===== src/rtl/ddr_axil_map_bridge.sv =====
// AXI4-lite slave to single-outstanding register-bus bridge for the DDR PHY host port.
// Decodes the DDR memory map, forwards region-relative offsets and returns DECERR/SLVERR.
module ddr_axil_map_bridge #(
  parameter int AWIDTH         = 32,
  parameter int DWIDTH         = 32,
  parameter int TIMEOUT_CYCLES = 255
) (
  input  logic                i_clk,
  input  logic                i_rst,
  input  logic                i_awvalid,
  output logic                o_awready,
  input  logic [AWIDTH-1:0]   i_awaddr,
  input  logic                i_wvalid,
  output logic                o_wready,
  input  logic [DWIDTH-1:0]   i_wdata,
  input  logic [DWIDTH/8-1:0] i_wstrb,
  output logic                o_bvalid,
  input  logic                i_bready,
  output logic [1:0]          o_bresp,
  input  logic                i_arvalid,
  output logic                o_arready,
  input  logic [AWIDTH-1:0]   i_araddr,
  output logic                o_rvalid,
  input  logic                i_rready,
  output logic [DWIDTH-1:0]   o_rdata,
  output logic [1:0]          o_rresp,
  output logic                o_req,
  output logic                o_wr,
  output logic [4:0]          o_sel,
  output logic [23:0]         o_addr,
  output logic [DWIDTH-1:0]   o_wdata,
  output logic [DWIDTH/8-1:0] o_wstrb,
  input  logic                i_ack,
  input  logic [DWIDTH-1:0]   i_rdata,
  input  logic                i_err
);

  localparam int SW = DWIDTH / 8;
  localparam logic [1:0]  RESP_OKAY   = 2'b00;
  localparam logic [1:0]  RESP_SLVERR = 2'b10;
  localparam logic [1:0]  RESP_DECERR = 2'b11;
  localparam logic [15:0] TO_LAST     = 16'(TIMEOUT_CYCLES - 1);

  typedef enum logic [1:0] {S_IDLE, S_REQ, S_RESP} state_e;
  typedef enum logic {PTR_WR, PTR_RD} ptr_e;

  typedef struct packed {
    logic        hit;
    logic [4:0]  sel;
    logic [23:0] off;
  } dec_t;

  // Regions are contiguous between holes, so an ordered upper-bound chain suffices.
  function automatic dec_t decode(input logic [AWIDTH-1:0] a);
    logic [63:0] x;
    logic [63:0] base;
    dec_t        d;
    x     = 64'(a);
    base  = '0;
    d     = '0;
    d.hit = 1'b1;
    if      (x < 64'h0000_4000) begin d.sel = 5'd0;  base = 64'h0000_0000; end
    else if (x < 64'h0000_8000) begin d.sel = 5'd1;  base = 64'h0000_4000; end
    else if (x < 64'h0001_0000) begin d.sel = 5'd2;  base = 64'h0000_8000; end
    else if (x < 64'h0002_0000) begin d.sel = 5'd3;  base = 64'h0001_0000; end
    else if (x < 64'h0005_0000) d.hit = 1'b0;
    else if (x < 64'h0006_0000) begin d.sel = 5'd4;  base = 64'h0005_0000; end
    else if (x < 64'h0009_0000) d.hit = 1'b0;
    else if (x < 64'h0009_8000) begin d.sel = 5'd5;  base = 64'h0009_0000; end
    else if (x < 64'h000A_0000) begin d.sel = 5'd6;  base = 64'h0009_8000; end
    else if (x < 64'h000B_0000) begin d.sel = 5'd7;  base = 64'h000A_0000; end
    else if (x < 64'h000C_0000) begin d.sel = 5'd8;  base = 64'h000B_0000; end
    else if (x < 64'h000D_0000) begin d.sel = 5'd9;  base = 64'h000C_0000; end
    else if (x < 64'h000E_0000) begin d.sel = 5'd10; base = 64'h000D_0000; end
    else if (x < 64'h000F_0000) begin d.sel = 5'd11; base = 64'h000E_0000; end
    else if (x < 64'h0010_0000) begin d.sel = 5'd12; base = 64'h000F_0000; end
    else if (x < 64'h0011_0000) begin d.sel = 5'd13; base = 64'h0010_0000; end
    else if (x < 64'h0012_0000) begin d.sel = 5'd14; base = 64'h0011_0000; end
    else if (x < 64'h0013_0000) begin d.sel = 5'd15; base = 64'h0012_0000; end
    else if (x < 64'h0014_0000) begin d.sel = 5'd16; base = 64'h0013_0000; end
    else if (x < 64'h0015_0000) begin d.sel = 5'd17; base = 64'h0014_0000; end
    else if (x < 64'h0100_0000) d.hit = 1'b0;
    else if (x < 64'h0200_0000) begin d.sel = 5'd18; base = 64'h0100_0000; end
    else                        d.hit = 1'b0;
    d.off = 24'(x - base);
    if (!d.hit) begin
      d.sel = '0;
      d.off = '0;
    end
    return d;
  endfunction

  state_e            state_q, state_d;
  ptr_e              ptr_q, ptr_d;
  logic              is_wr_q, is_wr_d;
  logic [4:0]        sel_q, sel_d;
  logic [23:0]       off_q, off_d;
  logic [DWIDTH-1:0] wdata_q, wdata_d;
  logic [SW-1:0]     wstrb_q, wstrb_d;
  logic [1:0]        resp_q, resp_d;
  logic [DWIDTH-1:0] rdata_q, rdata_d;
  logic [15:0]       cnt_q, cnt_d;
  logic              grant_wr, grant_rd;
  dec_t              dec;

  always_comb begin
    // NOTE: every variable gets a default first so no path leaves it unassigned (no latch).
    state_d  = state_q;
    ptr_d    = ptr_q;
    is_wr_d  = is_wr_q;
    sel_d    = sel_q;
    off_d    = off_q;
    wdata_d  = wdata_q;
    wstrb_d  = wstrb_q;
    resp_d   = resp_q;
    rdata_d  = rdata_q;
    cnt_d    = cnt_q;
    grant_wr = 1'b0;
    grant_rd = 1'b0;
    dec      = '0;

    unique case (state_q)
      S_IDLE: begin
        grant_wr = !i_rst && i_awvalid && i_wvalid && (!i_arvalid || ptr_q == PTR_WR);
        grant_rd = !i_rst && i_arvalid && !grant_wr;
        if (grant_wr || grant_rd) begin
          dec     = decode(grant_wr ? i_awaddr : i_araddr);
          is_wr_d = grant_wr;
          ptr_d   = grant_wr ? PTR_RD : PTR_WR;
          sel_d   = dec.sel;
          off_d   = dec.off;
          rdata_d = '0;
          cnt_d   = '0;
          if (grant_wr) begin
            wdata_d = i_wdata;
            wstrb_d = i_wstrb;
          end
          // A miss skips the target entirely and answers on the next cycle.
          if (dec.hit) begin
            state_d = S_REQ;
            resp_d  = RESP_OKAY;
          end else begin
            state_d = S_RESP;
            resp_d  = RESP_DECERR;
          end
        end
      end
      S_REQ: begin
        if (i_ack) begin
          resp_d  = i_err ? RESP_SLVERR : RESP_OKAY;
          if (!is_wr_q) rdata_d = i_rdata;
          state_d = S_RESP;
        end else if (cnt_q == TO_LAST) begin
          resp_d  = RESP_SLVERR;
          rdata_d = '0;
          state_d = S_RESP;
        end else begin
          cnt_d = cnt_q + 16'd1;
        end
      end
      S_RESP: begin
        if (is_wr_q ? i_bready : i_rready) state_d = S_IDLE;
      end
      default: state_d = S_IDLE;
    endcase
  end

  always_ff @(posedge i_clk) begin
    if (i_rst) begin
      state_q <= S_IDLE;
      ptr_q   <= PTR_WR;
      is_wr_q <= 1'b0;
      sel_q   <= '0;
      off_q   <= '0;
      wdata_q <= '0;
      wstrb_q <= '0;
      resp_q  <= '0;
      rdata_q <= '0;
      cnt_q   <= '0;
    end else begin
      // NOTE: non-blocking so every flop samples the pre-edge value of its _d.
      state_q <= state_d;
      ptr_q   <= ptr_d;
      is_wr_q <= is_wr_d;
      sel_q   <= sel_d;
      off_q   <= off_d;
      wdata_q <= wdata_d;
      wstrb_q <= wstrb_d;
      resp_q  <= resp_d;
      rdata_q <= rdata_d;
      cnt_q   <= cnt_d;
    end
  end

  assign o_awready = grant_wr;
  assign o_wready  = grant_wr;
  assign o_arready = grant_rd;
  assign o_req     = (state_q == S_REQ);
  assign o_bvalid  = (state_q == S_RESP) &&  is_wr_q;
  assign o_rvalid  = (state_q == S_RESP) && !is_wr_q;
  assign o_bresp   = resp_q;
  assign o_rresp   = resp_q;
  assign o_rdata   = rdata_q;
  assign o_wr      = is_wr_q;
  assign o_sel     = sel_q;
  assign o_addr    = off_q;
  assign o_wdata   = wdata_q;
  assign o_wstrb   = wstrb_q;

endmodule

===== config.mk =====
export PLATFORM = asap7
export DESIGN_NAME = ddr_axil_map_bridge
export DESIGN_NICKNAME = d
export VERILOG_FILES = /design/src/rtl/ddr_axil_map_bridge.sv
export SDC_FILE = /design/constraint.sdc
export NUM_CORES = 1
export LEC_CHECK = 0
export ABC_CLOCK_PERIOD_IN_PS = 800
export BUFFER_PORTS_ARGS = -buffer_cell BUFx2_ASAP7_75t_R
export CORE_MARGIN = 1.2
export CORE_UTILIZATION = 52
export CORNER = WC
export CTS_CLUSTER_SIZE = 16
export DETAILED_ROUTE_END_ITERATION = 8
export PLACE_DENSITY = 0.83
export RECOVER_POWER = 50
export SYNTH_ARGS = -nofsm -noshare
export SYNTH_HDL_FRONTEND = slang
export SYNTH_SLANG_ARGS = --single-unit

===== constraint.sdc =====
# times in ps, capacitances in fF
create_clock -name i_clk -period 800 [get_ports i_clk]
set_input_delay 80 -clock i_clk [delete_from_list [all_inputs] [get_ports i_clk]]
set_output_delay 80 -clock i_clk [all_outputs]
set_load 2 [all_outputs]

==> run metrics, run 1 <==
total routed wire length on the M2 layer 787 microns; max-slew violation total from the final report 60; Worst Max-Slew Pin Slew 637.7 ps; sequential-to-total area share from yosys stat 37.86%; clk sink count 118; ant diodes 0; worst endpoint data arrival time 769 ps; count of placed standard cells in the final layout, fillers left out 1117; total clock buffers created by CTS 17; placement-stage cell area 106.5 sq um; maximum number of pins on one net before global-route repair 60; Hold WC Path Type in2reg; proportion of register bits with asynchronous set or reset after synthesis 0%; synthesis-to-layout area growth 26.42%; post-DR vias/cell 6.840; worst-skew pair later-pin latency 123 ps; post-route design area 114.9 sq um; Fmax 1.463 GHz; leakage 1584 nW; relative contribution of combinational cells to total power 16.2%; post-CTS setup buffer count 0; cell internal pwr 0.2829 mW; Crit Path Category in2reg; vertical die dimension 15.62 microns; Syn Area/Cell 0.1177 sq um; Max FO, Critical Path 59; routability cong. 0.5531; synthesized net count 913; setup repair after global routing missed its margin false; Core Footprint 170.8 sq um; fraction of the core area covered by cells at the end of the flow 67.29%; Sw Share 24.29%; count of buffers inserted at the top-level ports 248; count of distinct cell types in the synthesized netlist 36; Clk pwr share 44.7%; NetSw 0.09126 mW; buffers from clock root to sink, at most 2; setup slack after layout 116.3 ps; Routed Wire Length 2221 microns; CTS tree built; register bit count reported by yosys 118; die area 244.0 sq um; outcome complete, but fails checks; number of warnings reported in the yosys synthesis log 1; master cell of the clock root buffer BUFx4_ASAP7_75t_R; final number of hold-violating endpoints 0; global route total overflow 0; Power per Cell Area 3270 nW/um^2; drt drc 0; routed length on M4 318 microns; vias after detailed routing 7640; most used cells in the layout excluding fill and tap cells BUFx2_ASAP7_75t_R, INVx1_ASAP7_75t_R, DFFHQNx1_ASAP7_75t_R; post-placement worst setup slack 122.9 ps; M3 Wirelength 987 microns; horizontal die dimension 15.62 microns; estimated wirelength of the detail-placed design 1640 microns; portion of the clock cycle consumed by the worst path in the final layout 85.46%; residual antenna-violating net count after detailed routing 0; proportion of layout cells with a drive suffix above 1 46.82%; CTS resizes 0; register share of total power 39.1%; kind of capture point of the worst setup path flop; # H-tree levels 4; type of element launching the critical path primary input; number of global-route vias before repair 7051; synthesized cell area 90.89 sq um; net count of the finished layout 1150; Clock Skews 9.161 ps; all-layer global routing usage 10.89%; failing checks max-slew violations; Routed wire per std cell 1.988 microns; detailed-routing iteration count for the pre-antenna-repair pass 4; required time of the critical path 885 ps; Max Cap Viol 0; Tmin final 683.7 ps; first-pass GRT wire length 3451 microns; Slew Limit Headroom -99.27%; VDD IR-drop max 1465 uV; Clock transition at path regs 22 ps; Final setup violation count 0; Gate Count Post-Synth 772; setup_tns 0 ps; initial drt markers 248; leading cell type in the layout, fill and taps excluded BUFx2_ASAP7_75t_R; Starting Density 53.23%; number of top-level design ports 249; total placed cells including tap cells 1049; total number of placement rows 48; predominant post-synthesis flop cell DFFHQNx1_ASAP7_75t_R
[final cells by class]
| class | count | area, sq um |
|---|---|---|
| clock inverter | 7 | 0.6124 |
| inverter | 122 | 5.351 |
| sequential | 118 | 34.41 |
| multi-input combinational | 456 | 45.08 |
| tap | 96 | 2.799 |
| timing repair buffer | 294 | 21.52 |
| fill | 856 | 55.86 |
| clock buffer | 24 | 5.132 |
[layer usage]
metal,up-vias,share of wire (%),GRT usage (%)
M5,0,5.8,4.375
M1,3036,-,-
M2,3930,35,23.72
M6,0,0,0
M3,536,44,20.29
M4,138,14,5.229
M7,-,0,0
[power by group through the flow]
stage	sequential [mW]	clock, mW	combinational, mW
floorplan	0.151	0	0.0405
global placement	0.151	0	0.0580
detailed placement	0.151	0	0.0581
CTS	0.147	0.169	0.0610
global route	0.147	0.174	0.0639
finish	0.147	0.168	0.0610
[logic make-up (layout without fill, tap and decap cells)]
| group | Yosys count | after routing | synth area share [%] |
|---|---|---|---|
| AOI/OAI and AO/OA | 221 | 221 | 25.92 |
| xor gates and xnor gates | 3 | 3 | 0.5294 |
| buffers and inverters | 198 | 447 | 12.54 |
| DFF | 118 | 118 | 37.86 |
| and+or+nand+nor | 232 | 232 | 23.15 |
[worst max-delay path: stages]
cell and delay, ps:
BUFx2_ASAP7_75t_R 25, BUFx2_ASAP7_75t_R 49, INVx1_ASAP7_75t_R 275, AND4x1_ASAP7_75t_R 186
AND3x1_ASAP7_75t_R 58, INVx1_ASAP7_75t_R 12, OA211x2_ASAP7_75t_R 53, AOI211x1_ASAP7_75t_R 25
[path summary, 6_finish.rpt]
check | cells after the start | slack (ps) | from | to
min reg2reg | 1 | 89 | o_sel[4] | o_sel[4]
max | 8 | 116 | i_rst | o_sel[0]
min | 3 | 14 | i_rdata[3] | o_rdata[3]
max reg2reg | 9 | 122 | ptr_q | o_addr[0]
[flip-flops by register name, indices dropped and copies added (netlist names)]
signal,cells
cnt_q,16
ptr_q,1
o_rdata,32
o_sel,5
o_wdata,32
o_bresp,2
state_q,2
o_wstrb,4
o_addr,24
[timing repair]
item	4_1_cts	5_1_grt
endpoints found under the hold margin	37	0
hold buffers	37	0
endpoints found under the setup margin	0	0
[through the flow]
| step | total power [mW] | hold slack (ps) |
|---|---|---|
| finish | 0.3757 | 14.15 |
| global route | 0.3853 | 7.144 |
| CTS | 0.3765 | 11.71 |
| detailed placement | 0.2094 | 88.55 |
| global placement | 0.2092 | 88.62 |
| floorplan | 0.1912 | 82.47 |
[cells in the mapped netlist (all sizes together) (4+ instances only)]
cell type	number	share of area, %
AND4	4	0.45
OR3	22	2.1
AOI21	10	1.3
OR4	7	0.79
NOR2	39	3.8
AOI211	4	0.77
OA21	74	8.3
AND3	63	6.1
NOR3	5	0.88
NAND2	34	3.3
AO221	4	0.66
OR2	14	1.3
AO32	24	3.1
BUF	76	6.7
AND2	40	3.9
DFFHQN	118	38
INV	122	5.9
AO21	73	7.0
OAI21	7	0.90
OA211	13	1.7
Power figures use the tool's default switching activity.
==> run 2: changes to the inputs <==
--- a/config.mk
+++ b/config.mk
@@ -5,10 +5,11 @@
 export SDC_FILE = /design/constraint.sdc
 export NUM_CORES = 1
 export LEC_CHECK = 0
+export ABC_AREA = 1
 export ABC_CLOCK_PERIOD_IN_PS = 800
 export BUFFER_PORTS_ARGS = -buffer_cell BUFx2_ASAP7_75t_R
 export CORE_MARGIN = 1.2
-export CORE_UTILIZATION = 52
+export CORE_UTILIZATION = 53
 export CORNER = WC
 export CTS_CLUSTER_SIZE = 16
 export DETAILED_ROUTE_END_ITERATION = 8
==> run 2 against run 1 <==
The run still ends with max-slew violations unresolved. Wire length rose by 2.1%. First-iteration DRC count down 15%. Highest routed layer unchanged. Via count increased by 3.5%. Largest power group unchanged. Maximum frequency decreased by 7.2%. Global-route usage decreased by 0.10 points. Clock power down 5%.
==> run metrics, run 2 <==
outcome complete, but fails checks; failing checks max-slew violations; Clock transition at path regs 24 ps; count of distinct cell types in the synthesized netlist 30; total clock buffers created by CTS 17; master cell of the clock root buffer BUFx4_ASAP7_75t_R; portion of the clock cycle consumed by the worst path in the final layout 92.13%; Tmin final 737.0 ps; setup slack after layout 62.99 ps; register bit count reported by yosys 118; proportion of register bits with asynchronous set or reset after synthesis 0%; relative contribution of combinational cells to total power 18.1%; synthesized cell area 96.61 sq um; drt drc 0; maximum number of pins on one net before global-route repair 65; peak per-stage delay on the critical path 91 ps; dominant cell type by area after synthesis DFFHQNx1_ASAP7_75t_R; final number of hold-violating endpoints 0; vias after detailed routing 7910; number of top-level design ports 249; Crit Path Category reg2reg; area fraction in and, or, nand and nor cells after synthesis 27.66%; first-pass GRT wire length 3528 microns; horizontal die dimension 15.90 microns; CTS tree built; Gate Count Post-Synth 847; residual antenna-violating net count after detailed routing 0; all-layer global routing usage 10.79%; crit-path cells INVx3 -> NAND2x2 -> INVx3 -> NOR2x2 -> NAND2x2 -> NAND2x1 -> NAND2x1 -> NOR2x2 -> NAND2x2 -> AOI211x1 -> OAI21x1 -> AOI21x1 -> INVx3 -> NAND2x1 -> AOI21x1; routability cong. 0.5717; global route total overflow 0; critical path buffer and inverter count 3; kind of capture point of the worst setup path flop; most frequent cell after synthesis INVx1_ASAP7_75t_R; net count of the finished layout 1281; most used cells in the layout excluding fill and tap cells BUFx2_ASAP7_75t_R, INVx1_ASAP7_75t_R, NAND2x1_ASAP7_75t_R; clk sink count 118; Sw Share 26.93%; share of Yosys cell area claimed by the top area cell type 35.62%; xor and xnor area share after synthesis 0.1660%; sequential-to-total area share from yosys stat 35.62%; ranking of synthesized cells by area DFFHQNx1_ASAP7_75t_R, NAND2x1_ASAP7_75t_R, AOI21x1_ASAP7_75t_R, INVx1_ASAP7_75t_R, AO21x1_ASAP7_75t_R; synthesis-to-layout area growth 29.57%; Routed Wire Length 2268 microns; Routed wire per std cell 1.814 microns; Hold WC Path Type in2reg; overall power of the completed layout 0.3762 mW; Max Cap Viol 0; hold path depth 3; VDD IR-drop max 1095 uV; total number of placement rows 49; dominant combinational cell family by area after synthesis simple AND/OR/NAND/NOR gates; number of global-route vias before repair 7407; share of the synthesized area in compound gates (AO/OA/AOI/OAI) 25.05%; Power per Cell Area 3006 nW/um^2; synthesized net count 988; Worst Max-Slew Pin Slew 384.5 ps; max-slew violation total from the final report 37; library cell contributing the largest single delay on the critical path DFFHQNx1_ASAP7_75t_R; required time of the critical path 890 ps; Slew Limit Headroom -20.15%; detailed-routing iteration count for the pre-antenna-repair pass 4; fraction of the core area covered by cells at the end of the flow 70.36%; Starting Density 54.31%; predominant post-synthesis flop cell DFFHQNx1_ASAP7_75t_R; cell internal pwr 0.2733 mW; worst-skew pair later-pin latency 122 ps; post-synthesis share of cell area spent on full adders, half adders and majority gates 0%; total placed cells including tap cells 1151; vertical die dimension 15.90 microns; Final setup violation count 0; initial drt markers 211; Fmax 1.357 GHz; Worst Hold Margin 14.36 ps; post-placement worst setup slack 47.28 ps; setup_tns 0 ps; estimated wirelength of the detail-placed design 1695 microns; Clk pwr share 42.4%; count of buffers inserted at the top-level ports 248; critical path depth 15; setup repair after global routing missed its margin false; NetSw 0.1013 mW; worst endpoint data arrival time 828 ps; buffers from clock root to sink, at most 2; leading cell type in the layout, fill and taps excluded BUFx2_ASAP7_75t_R; Max FO, Critical Path 22; Clock Skews 7.387 ps; number of warnings reported in the yosys synthesis log 1; # H-tree levels 4; Syn Area/Cell 0.1141 sq um; die area 252.8 sq um; post-CTS setup buffer count 0; leakage 1624 nW; leading post-synthesis cells by instance count INVx1_ASAP7_75t_R, NAND2x1_ASAP7_75t_R, DFFHQNx1_ASAP7_75t_R, AOI21x1_ASAP7_75t_R, AO21x1_ASAP7_75t_R; count of placed standard cells in the final layout, fillers left out 1250; post-route design area 125.2 sq um; register share of total power 39.5%; length in cells of the worst reg-to-reg path 15; Core Footprint 177.9 sq um; post-DR vias/cell 6.328; placement-stage cell area 114.4 sq um; ant diodes 0; Top delay family on crit path simple AND/OR/NAND/NOR gates; proportion of layout cells with a drive suffix above 1 38.28%; type of element launching the critical path flop
run 2: power by group through the flow:
stage | registers (mW) | logic (mW) | clock network, mW
3_3_place_gp | 0.153 | 0.0631 | 0
5_1_grt | 0.149 | 0.0715 | 0.166
3_5_place_dp | 0.153 | 0.0633 | 0
2_1_floorplan | 0.153 | 0.0436 | 0
6_report | 0.149 | 0.0680 | 0.160
4_1_cts | 0.149 | 0.0681 | 0.161
run 2: per-layer routing:
metal | track usage [%] | routed length [microns] | up-vias
M1 | - | - | 3245
M2 | 24.40 | 814 | 3973
M3 | 20.66 | 1003 | 566
M4 | 3.850 | 324 | 126
M5 | 3.878 | 126 | 0
M6 | 0 | 0 | 0
M7 | 0 | 0 | -
run 2: kinds of logic after synthesis:
logic type / Yosys count
xor gates and xnor gates: 1
DFF: 118
AOI/OAI and AO/OA: 226
buffers and inverters: 210
and+or+nand+nor: 292
run 2: cell type report:
class / instances / area (sq um)
clock buffer: 21 / 4.418
clock inverter: 10 / 1.400
fill: 902 / 52.72
inverter: 158 / 7.071
multi-input combinational: 519 / 51.09
sequential: 118 / 34.41
tap: 98 / 2.858
timing repair buffer: 326 / 23.93
run 2: timing repair:
item	4_1_cts	5_1_grt
hold endpoints to repair	68	0
resized for setup	0	0
hold buffers	68	0
run 2: path summary, 6_finish.rpt:
kind                                     to  slack, ps         from
worst min register to register     cnt_q[3]         89     cnt_q[3]
worst max-delay path             o_addr[13]         63        ptr_q
worst max register to register   o_addr[13]         63        ptr_q
worst min-delay path            o_wdata[18]         14  i_wdata[18]
run 2: worst reg2reg max path, stage delays in order, from the launching register on:
cell and delay (ps):
DFFHQNx1_ASAP7_75t_R 91, INVx3_ASAP7_75t_R 32, NAND2x2_ASAP7_75t_R 28, INVx3_ASAP7_75t_R 32
NOR2x2_ASAP7_75t_R 57, NAND2x2_ASAP7_75t_R 36, NAND2x1_ASAP7_75t_R 22, NAND2x1_ASAP7_75t_R 27
NOR2x2_ASAP7_75t_R 50, NAND2x2_ASAP7_75t_R 62, AOI211x1_ASAP7_75t_R 59, OAI21x1_ASAP7_75t_R 52
AOI21x1_ASAP7_75t_R 35, INVx3_ASAP7_75t_R 68, NAND2x1_ASAP7_75t_R 33, AOI21x1_ASAP7_75t_R 23
